## config.mk

```make
export PLATFORM = asap7
export DESIGN_NAME = fpadd_param_flat
export DESIGN_NICKNAME = d
export VERILOG_FILES = /design/src/rtl/fpadd_param_if.sv /design/src/rtl/fpadd_param.sv /design/src/flat_wrapper.sv
export SDC_FILE = /design/constraint.sdc
export NUM_CORES = 1
export LEC_CHECK = 0
export BUFFER_PORTS_ARGS = -buffer_cell BUFx2_ASAP7_75t_R
export CAP_MARGIN = 5
export CELL_PAD_IN_SITES_DETAIL_PLACEMENT = 1
export CELL_PAD_IN_SITES_GLOBAL_PLACEMENT = 1
export CORE_ASPECT_RATIO = 0.6
export CORE_MARGIN = 1
export CORE_UTILIZATION = 49
export CORNER = TC
export DETAILED_ROUTE_END_ITERATION = 16
export PLACE_DENSITY_LB_ADDON = 0.1
export SYNTH_ARGS = -nofsm -noshare
export SYNTH_HDL_FRONTEND = slang
export SYNTH_SLANG_ARGS = --single-unit
```

## constraint.sdc

```tcl
# times in ps, capacitances in fF
create_clock -name clk -period 526 [get_ports clk]
set_input_delay 131.5 -clock clk [delete_from_list [all_inputs] [get_ports clk]]
set_output_delay 131.5 -clock clk [all_outputs]
set_load 2 [all_outputs]
```

## src/rtl/fpadd_param_if.sv

```systemverilog
// fpadd_param_if: request/result bundle between a requester (master) and fpadd_param (slave).
interface fpadd_param_if #(
   parameter int EXP_W = 3,
   parameter int MAN_W = 4
);
   localparam int W = 1 + EXP_W + MAN_W;
   logic         start, op, busy, done, ovf, unf;
   logic [W-1:0] a, b, s;
   modport master (output start, op, a, b, input s, busy, done, ovf, unf);
   modport slave  (input start, op, a, b, output s, busy, done, ovf, unf);
endinterface

```

## src/rtl/fpadd_param.sv

```systemverilog
// fpadd_param: parametrised multi-cycle FP add/sub (swap, iterative align, add, iterative normalise, pack).
// Define ROUND_NEAREST_EN for round-to-nearest-even at pack time; otherwise results truncate.
module fpadd_param #(
   parameter int EXP_W = 3,
   parameter int MAN_W = 4
) (
   input  logic         clk,
   input  logic         clr,
   fpadd_param_if.slave bus
);
   localparam int W  = 1 + EXP_W + MAN_W;
   localparam int MW = MAN_W + 5;
   localparam int EW = EXP_W + $clog2(MAN_W + 6) + 2;
   localparam logic signed [EW-1:0] CAP  = EW'(MAN_W + 3);
   localparam logic signed [EW-1:0] MAXE = EW'((1 << EXP_W) - 1);
   localparam logic signed [EW-1:0] ONE  = EW'(1);
   typedef enum logic [2:0] {IDLE, LOAD, ALIGN, ADD, NORM, DONE} state_t;
   state_t               r_state, w_next;
   logic [W-1:0]         r_a, r_b, r_s, w_x, w_y, w_s;
   logic                 r_op, r_sign, r_sub, r_ovf, r_unf, w_bs, w_swap, w_nz, w_fin, w_ovf, w_unf;
   logic [MW-1:0]        r_xm, r_ym, w_xm0, w_ym0;
   logic signed [EW-1:0] r_xe, r_ye, w_xe0, w_ye0, w_d, w_pe;
   logic [MAN_W-1:0]     w_pf;

   // {exp,frac} compares as one unsigned magnitude; b carries the effective sign
   assign w_bs   = r_b[W-1] ^ r_op;
   assign w_swap = r_b[W-2:0] > r_a[W-2:0];
   assign w_x    = w_swap ? {w_bs, r_b[W-2:0]} : r_a;
   assign w_y    = w_swap ? r_a : {w_bs, r_b[W-2:0]};
   assign w_xe0  = EW'(w_x[W-2:MAN_W]);
   assign w_ye0  = EW'(w_y[W-2:MAN_W]);
   assign w_xm0  = (w_xe0 == '0) ? '0 : {2'b01, w_x[MAN_W-1:0], 3'b000};
   assign w_ym0  = (w_ye0 == '0) ? '0 : {2'b01, w_y[MAN_W-1:0], 3'b000};
   assign w_d    = w_xe0 - w_ye0;
   assign w_nz   = |r_xm;
   assign w_fin  = !w_nz || (!r_xm[MW-1] && r_xm[MW-2]);

`ifdef ROUND_NEAREST_EN
   logic [MAN_W+1:0] w_q;
   assign w_q  = r_xm[MW-1:3] + (MAN_W+2)'(r_xm[2] & (r_xm[3] | r_xm[1] | r_xm[0]));
   assign w_pf = w_q[MAN_W+1] ? w_q[MAN_W:1] : w_q[MAN_W-1:0];
   assign w_pe = r_xe + EW'(w_q[MAN_W+1]);
`else
   assign w_pf = r_xm[MW-3:3];
   assign w_pe = r_xe;
`endif

   assign w_ovf = w_nz && (w_pe > MAXE);
   assign w_unf = w_nz && (w_pe[EW-1] || w_pe == '0);
   assign w_s   = !w_nz ? '0 : w_ovf ? {r_sign, {(W-1){1'b1}}} :
                  w_unf ? {r_sign, {(W-1){1'b0}}} : {r_sign, w_pe[EXP_W-1:0], w_pf};
   assign bus.s   = r_s;
   assign bus.ovf = r_ovf;
   assign bus.unf = r_unf;

   always_ff @(posedge clk) begin
      if (clr) r_state <= IDLE;
      else     r_state <= w_next;
   end

   always_comb begin
      w_next = r_state;
      case (r_state)
         IDLE:    w_next = bus.start ? LOAD : IDLE;
         LOAD:    w_next = ALIGN;
         ALIGN:   w_next = (r_xe == r_ye) ? ADD : ALIGN;
         ADD:     w_next = NORM;
         NORM:    w_next = w_fin ? DONE : NORM;
         default: w_next = IDLE;
      endcase
   end

   always_comb begin
      bus.busy = r_state != IDLE;
      bus.done = r_state == DONE;
   end

   always_ff @(posedge clk) begin
      if (clr) begin
         r_s   <= '0;
         r_ovf <= 1'b0;
         r_unf <= 1'b0;
      end else begin
         case (r_state)
            IDLE: if (bus.start) begin
               r_a  <= bus.a;
               r_b  <= bus.b;
               r_op <= bus.op;
            end
            LOAD: begin
               r_sign <= w_x[W-1];
               r_sub  <= w_x[W-1] ^ w_y[W-1];
               r_xm   <= w_xm0;
               r_xe   <= w_xe0;
               r_ym   <= (w_d > CAP) ? {{(MW-1){1'b0}}, |w_ym0} : w_ym0;
               r_ye   <= (w_d > CAP) ? w_xe0 - CAP : w_ye0;
            end
            ALIGN: if (r_xe != r_ye) begin
               r_ym <= {1'b0, r_ym[MW-1:2], |r_ym[1:0]};
               r_ye <= r_ye + ONE;
            end
            ADD: r_xm <= r_sub ? r_xm - r_ym : r_xm + r_ym;
            NORM: begin
               if (w_fin) begin
                  r_s   <= w_s;
                  r_ovf <= w_ovf;
                  r_unf <= w_unf;
               end else if (r_xm[MW-1]) begin
                  r_xm <= {1'b0, r_xm[MW-1:2], |r_xm[1:0]};
                  r_xe <= r_xe + ONE;
               end else begin
                  r_xm <= r_xm << 1;
                  r_xe <= r_xe - ONE;
               end
            end
            default: ;
         endcase
      end
   end
endmodule
```

## src/flat_wrapper.sv

```systemverilog
// flat-port wrapper written by rule: the top's interface ports become plain ports
module fpadd_param_flat 
#(
   parameter int EXP_W = 3,
   parameter int MAN_W = 4
)
  (clk, clr, bus_start, bus_op, bus_a, bus_b, bus_s, bus_busy, bus_done, bus_ovf, bus_unf);
  fpadd_param_if #(.EXP_W(EXP_W), .MAN_W(MAN_W)) bus_i ();
  input  logic clk;
  input  logic clr;
  input wire logic [$bits(bus_i.start)-1:0] bus_start;
  input wire logic [$bits(bus_i.op)-1:0] bus_op;
  input wire logic [$bits(bus_i.a)-1:0] bus_a;
  input wire logic [$bits(bus_i.b)-1:0] bus_b;
  output wire logic [$bits(bus_i.s)-1:0] bus_s;
  output wire logic [$bits(bus_i.busy)-1:0] bus_busy;
  output wire logic [$bits(bus_i.done)-1:0] bus_done;
  output wire logic [$bits(bus_i.ovf)-1:0] bus_ovf;
  output wire logic [$bits(bus_i.unf)-1:0] bus_unf;
  assign bus_i.start = bus_start;
  assign bus_i.op = bus_op;
  assign bus_i.a = bus_a;
  assign bus_i.b = bus_b;
  assign bus_s = bus_i.s;
  assign bus_busy = bus_i.busy;
  assign bus_done = bus_i.done;
  assign bus_ovf = bus_i.ovf;
  assign bus_unf = bus_i.unf;
  fpadd_param #(.EXP_W(EXP_W), .MAN_W(MAN_W)) u_core (.clk(clk), .clr(clr), .bus(bus_i));
endmodule
```

==> results of run 1 <==
registers in the layout (all words and copies together), names as in the netlist:
signal / flops
u_core.r_ym: 8
u_core.r_xm: 9
u_core.bus.unf: 1
u_core.r_sign: 1
u_core.bus.s: 8
u_core.r_b: 8
u_core.bus.ovf: 1
u_core.r_sub: 1
u_core.r_ye: 9
u_core.r_a: 8
u_core.r_state: 3
u_core.r_op: 1
u_core.r_xe: 9
kinds of logic after synthesis:
kind of cell               after synthesis  share of synthesized area, %
and+or+nand+nor                        198                          26.9
AOI/OAI and AO/OA                      171                          28.5
buffers and inverters                   99                          8.57
adders and majority gates                4                          1.07
xor gates and xnor gates                29                          6.82
DFF                                     67                          28.2
synthesized netlist by cell type, drive strengths merged:
cell     n  area share, %
MAJ      1           0.19
AO31     3            1.0
OA21    24            3.5
DFFHQN  67             28
NAND3    3           0.69
AOI221   1           0.29
NOR3     2           0.65
OR2      7            1.0
OA22     1           0.21
OAI22    7            1.5
AOI211   3           0.76
NOR2    45            5.9
AO22     3           0.59
AOI22    4           0.84
AO21    58            7.5
OR3     19            2.4
OA33     2           0.42
OA222    1           0.25
XOR2     8            1.9
NAND2   33            4.2
AOI21    5           0.84
AO211    1           0.34
BUF     35            4.5
OR5      5           0.84
INV     64            4.0
AND4    11            1.6
XNOR2   21            5.0
AND2    37            4.7
FA       3           0.88
OR4      9            1.3
OA211   20            3.4
AND3    22            2.8
OAI21   20            3.4
AO221    9            1.9
AND5     5           0.84
OA31     2           0.63
AO32     7            1.2
worst reg2reg max path, delay by kind of cell (launching register included):
kind | cells | stage delay (ps)
xor gates and xnor gates | 2 | 60
adders and majority gates | 2 | 81
buffers and inverters | 2 | 45
DFF | 1 | 78
AOI/OAI and AO/OA | 4 | 111
and+or+nand+nor | 2 | 38
through the flow:
| stage | cell area, µm² | total power, W | std cells | util, % | setup WS (ps) |
|---|---|---|---|---|---|
| after floorplan | 69.3 | 0.000857 | 568 | - | 131 |
| after global placement | 70.8 | 0.000893 | 635 | 52.0 | 112 |
| after detailed placement | 70.8 | 0.000899 | 635 | 52.0 | 101 |
| after CTS | 73.5 | 0.00106 | 651 | 54.0 | 99.3 |
| after global routing | 73.5 | 0.00110 | 651 | 54.0 | 87.3 |
| final | 73.5 | 0.00106 | 651 | 54.0 | 98.8 |
area by class of cell:
type,count,area [µm²]
Fill cell,963,62.6
Clock inverter,2,0.146
Clock buffer,14,2.64
Multi-Input combinational cell,402,43.8
Inverter,64,2.80
Tap cell,66,1.92
Sequential cell,67,19.5
Timing Repair Buffer,36,2.70
report_power, final:
group	switching, W	total, W	internal [W]
combinational	0.000279	0.000585	0.000305
clock	0.0000600	0.000165	0.000105
sequential	0.0000845	0.000310	0.000226
total	0.000424	0.00106	0.000635
placed cells by master (no fill, tap or decap), types with 4 or more instances in the layout:
cell type,netlist,final
AND2x2,37,37
AND3x1,22,22
AND4x1,10,10
AND5x1,5,5
AO21x1,52,52
AO21x2,6,6
AO221x1,9,9
AO32x1,7,7
AOI21x1,5,5
AOI22x1,4,4
BUFx2,25,31
BUFx3,4,5
BUFx4,0,9
DFFHQNx1,67,67
INVx1,64,64
NAND2x1,33,33
NOR2x1,43,43
OA211x2,20,20
OA21x2,24,24
OAI21x1,20,20
OAI22x1,7,7
OR2x2,6,6
OR3x1,19,19
OR4x1,9,9
OR5x1,5,5
XNOR2x1,5,5
XNOR2x2,16,16
XOR2x2,8,8
layer usage:
| layer | track usage [%] | part of all wire [%] |
|---|---|---|
| M2 | 25.8 | 46 |
| M4 | 2.44 | 10 |
| M5 | 1.32 | 0.93 |
| M7 | 0 | 0 |
| M6 | 0 | 0 |
| M3 | 16.6 | 43 |
final timing paths:
path | endpoint
setup / recovery | u_core.r_xm[7]$_DFFE_PP_
hold / removal | u_core.bus.ovf$_SDFFE_PP0P_
setup reg to reg | u_core.r_xm[7]$_DFFE_PP_
hold reg to reg | u_core.bus.ovf$_SDFFE_PP0P_
==> impl_metrics.ini, run 1 <==
[status]
status = complete, no violations

[floorplanning]
die_y_um = 11.2
rows = 33
start_util_pct = 50.9
pin_count = 32
die_width_um = 17.3
die_area_um2 = 194
coreArea_um2 = 136

[drt]
wl_m2_um = 684
firstDrtPassIters = 4
ant_nets = 0
wl_m3_um = 645
drtIter0Drc = 174
routedWlPerCell_um = 2.31
drcViolationCount = 0
viasPerCell = 7.94
wl_um = 1500
vias = 5167
m4_length_um = 157

[clock_network]
cts_buffers = 9
cts-root-buf = BUFx4
clk_latency_ps = 64
path_clk_slew_ps = 25
cts_tree = built
cts_buffer_depth = 2
cts.htree.levels = 3
postCtsSetupRepairBufs = 0
post_cts_resized = 0
cts.sinks = 67
ctsHoldBuffers = 0

[critical_path]
path_max_fanout = 7
critPathLaunch = u_core.r_ym[0]$_DFFE_PP_
path_cells = INVx1 -> AND2x2 -> XNOR2x2 -> FAx1 -> FAx1 -> INVx1 -> OA33x2 -> NAND3x1 -> AO221x1 -> XNOR2x1 -> OA211x2 -> AOI21x1
cp_slowest_cell = DFFHQNx1
crit_family = compound AO/OA/AOI/OAI gates
cp_num_cells = 12
startpoint_type = flop
r2r-start = u_core.r_ym[0]$_DFFE_PP_
rr_worst_depth = 12
worstSetupPathType = reg -> reg
cp.arrival_ps = 476
path_buf_inv = 2
r2r_slack_ps = 99
cp-end-kind = flop
crit_required_ps = 575
worst_path_largest_cell_delay_ps = 78

[synth]
synth_nets = 591
synth_cell_type_count = 48
yosysWarnings = 1
syn_area_per_cell_um2 = 0.122
syn_inst = 568
ys_ff_latch = 67
syn_area_um2 = 69.3
yosysSeqAreaShare_pct = 28.2

[flow_run]
drv_cap = 0

[cells_and_area]
drive_above_1_share_pct = 31.8
antenna_cells = 0
syn_to_final_growth_pct = 6.17
nets = 603

[sta]
rsz0062_at_grt = false
relSlewSlack_pct = 63.3
setup_viol = 0
hold_ws_ps = 51.4
slew_violations = 0
finalSetupTns_ps = 0
finalHoldViolCount = 0
timing.clock.skew_ps = 4.29
fmax_mhz = 2340
min_period_ps = 427
fin_crit_sh_pct = 81.2
worst_slew_pin_slew_ps = 117

[power]
p_per_area_nw_per_um2 = 14400
vdd_ir_drop_max_uv = 3750
power_leakage_nw = 62.3

[hold_path]
whs_path_depth = 1
worstHoldStart = u_core.bus.ovf$_SDFFE_PP0P_
hp-class = reg -> reg

[grt]
grt-ovfl-total = 0
grt_pass1_vias = 4627
grt_max_degree = 35
grt_first_pass_wirelength_um = 2370
grtUsageTotal_pct = 9.47

[placement]
io_buffers = 31
place_hpwl_um = 1160
gp_congestion = 0.587
(Power assumes the default switching activity.)
==> run 2: changes to the inputs <==
Clock period 526 ps to 440 ps, I/O delays scaled along.
==> run 2 against run 1 <==
Utilization up 0.17 points. Highest routed layer unchanged. Critical path type unchanged. Largest power group unchanged. Cell count increased by 1.1%. Critical endpoint unchanged. First-iteration DRC count down 13%. Sequential power rose by 15%. Via count decreased by 0.41%. Clock skew up 0.073 ps. Global-route usage grew 0.45 points. Combinational power is 25% higher. Die area did not move.
==> impl_metrics.ini, run 2 (synthesized netlist as in run 1, its figures left out) <==
[status]
status = complete, no violations

[critical_path]
path_cells = AND2x2 -> OR3x1 -> NAND2x1 -> FAx1 -> INVx1 -> OA33x2 -> NAND3x1 -> AO221x1 -> XNOR2x1 -> OA211x2 -> AOI21x1
path_buf_inv = 1
cp_slowest_cell = DFFHQNx1
worstSetupPathType = reg -> reg
r2r-start = u_core.r_ym[1]$_SDFFCE_PN0P_
rr_worst_depth = 11
startpoint_type = flop
r2r_slack_ps = 40
cp-end-kind = flop
crit_required_ps = 490
path_max_fanout = 7
worst_path_largest_cell_delay_ps = 81
reg2reg_to = u_core.r_xm[7]$_DFFE_PP_
crit_family = simple AND/OR/NAND/NOR gates
cp.arrival_ps = 450

[drt]
wl_um = 1550
viasPerCell = 7.82
ant_nets = 0
routedWlPerCell_um = 2.35
drcViolationCount = 0
drtIter0Drc = 151
vias = 5146
firstDrtPassIters = 4

[sta]
slew_violations = 0
min_period_ps = 400
setup_viol = 0
relSlewSlack_pct = 65.1
finalSetupTns_ps = 0
fmax_mhz = 2500
rsz0062_at_grt = false
final.setup.worst_slack_ps = 40.1
fin_crit_sh_pct = 90.9
finalHoldViolCount = 0
timing.clock.skew_ps = 4.36
worst_slew_pin_slew_ps = 112

[grt]
globalRoutem2Util_pct = 26.4
grtUsageTotal_pct = 9.93
grt_pass1_vias = 4766
grt-ovfl-total = 0
use_m4_pct = 3.00
grt-busiest-layer = M2
grt_first_pass_wirelength_um = 2440
use_m3_pct = 17.5
grt_max_degree = 35

[clock_network]
cts-root-buf = BUFx4
cts.sinks = 67
cts_buffers = 9
path_clk_slew_ps = 23
clk_latency_ps = 65
cts_buffer_depth = 2
cts_tree = built
postCtsSetupRepairBufs = 0
ctsHoldBuffers = 0
cts.htree.levels = 3
post_cts_resized = 0

[cells_and_area]
largestRegisters = u_core.r_xe: 9 flops, u_core.r_xm: 9 flops, u_core.r_ye: 9 flops
syn_to_final_growth_pct = 6.50
nets = 610
drive_above_1_share_pct = 32.6
final_common_cell = DFFHQNx1
antenna_cells = 0
instances_no_fill = 658
layout_common_cells = 67 x DFFHQNx1, 64 x INVx1, 52 x AO21x1

[floorplanning]
die_area_um2 = 194
coreArea_um2 = 136
rows = 33
pin_count = 32
die_y_um = 11.2
die_width_um = 17.3
start_util_pct = 50.9

[hold_path]
worstHoldStart = u_core.bus.ovf$_SDFFE_PP0P_
whs_path_depth = 1
hp-class = reg -> reg
hold_end = u_core.bus.ovf$_SDFFE_PP0P_

[placement]
place_hpwl_um = 1230
dp_cells = 642
post-place-ws_ps = 43.7
io_buffers = 31
gp_congestion = 0.584

[power]
vdd_ir_drop_max_uv = 4080
power_leakage_nw = 62.6
p_per_area_nw_per_um2 = 17100

[flow_run]
drv_cap = 0
[run 2: final cells by class]
class,count,area [µm²]
inverter,64,2.80
fill,1005,62.4
multi-input combinational,402,43.8
tap,66,1.92
sequential,67,19.5
timing repair buffer,43,3.31
clock buffer,16,2.41
[run 2: worst max path at each step]
stage	start	to	slack, ps	cells past startpoint
finish	u_core.r_ym[1]$_SDFFCE_PN0P_	u_core.r_xm[7]$_DFFE_PP_	40	11
CTS	u_core.r_ym[1]$_SDFFCE_PN0P_	u_core.r_xm[7]$_DFFE_PP_	44	11
global placement	u_core.r_ym[1]$_SDFFCE_PN0P_	u_core.r_xm[7]$_DFFE_PP_	55	11
detailed placement	u_core.r_ym[1]$_SDFFCE_PN0P_	u_core.r_xm[7]$_DFFE_PP_	44	11
global route	u_core.r_ym[1]$_SDFFCE_PN0P_	u_core.r_xm[7]$_DFFE_PP_	31	11
floorplan	u_core.r_ym[0]$_DFFE_PP_	u_core.r_xm[7]$_DFFE_PP_	45	13
[run 2: metrics by stage]
stage                     area, µm²  power, W  utilization [%]  hold slack (ps)
after floorplan                69.3   0.00102                -             50.5
after global routing           73.8   0.00130             54.2             54.3
after detailed placement       71.4   0.00109             52.4             52.5
after global placement         71.4   0.00108             52.4             51.9
after CTS                      73.8   0.00126             54.2             52.4
final                          73.8   0.00126             54.2             52.4
[run 2: layer usage]
metal  vias up  wire length (µm)
M7           -                 0
M6           0                 0
M5           0                19
M4          20               168
M3         292               671
M2        2827               689
M1        2007                 -
[run 2: worst reg2reg max path, stage delays in order, from the launching register on]
cell and delay, ps:
DFFHQNx1 81, AND2x2 37, OR3x1 44, NAND2x1 25, FAx1 36, INVx1 19
OA33x2 29, NAND3x1 13, AO221x1 35, XNOR2x1 22, OA211x2 33, AOI21x1 13
[run 2: power breakdown]
group	switching [W]	internal, W	total [W]
registers	0.0000886	0.000270	0.000358
logic	0.000356	0.000373	0.000729
clock network	0.0000667	0.000105	0.000172
total	0.000511	0.000748	0.00126
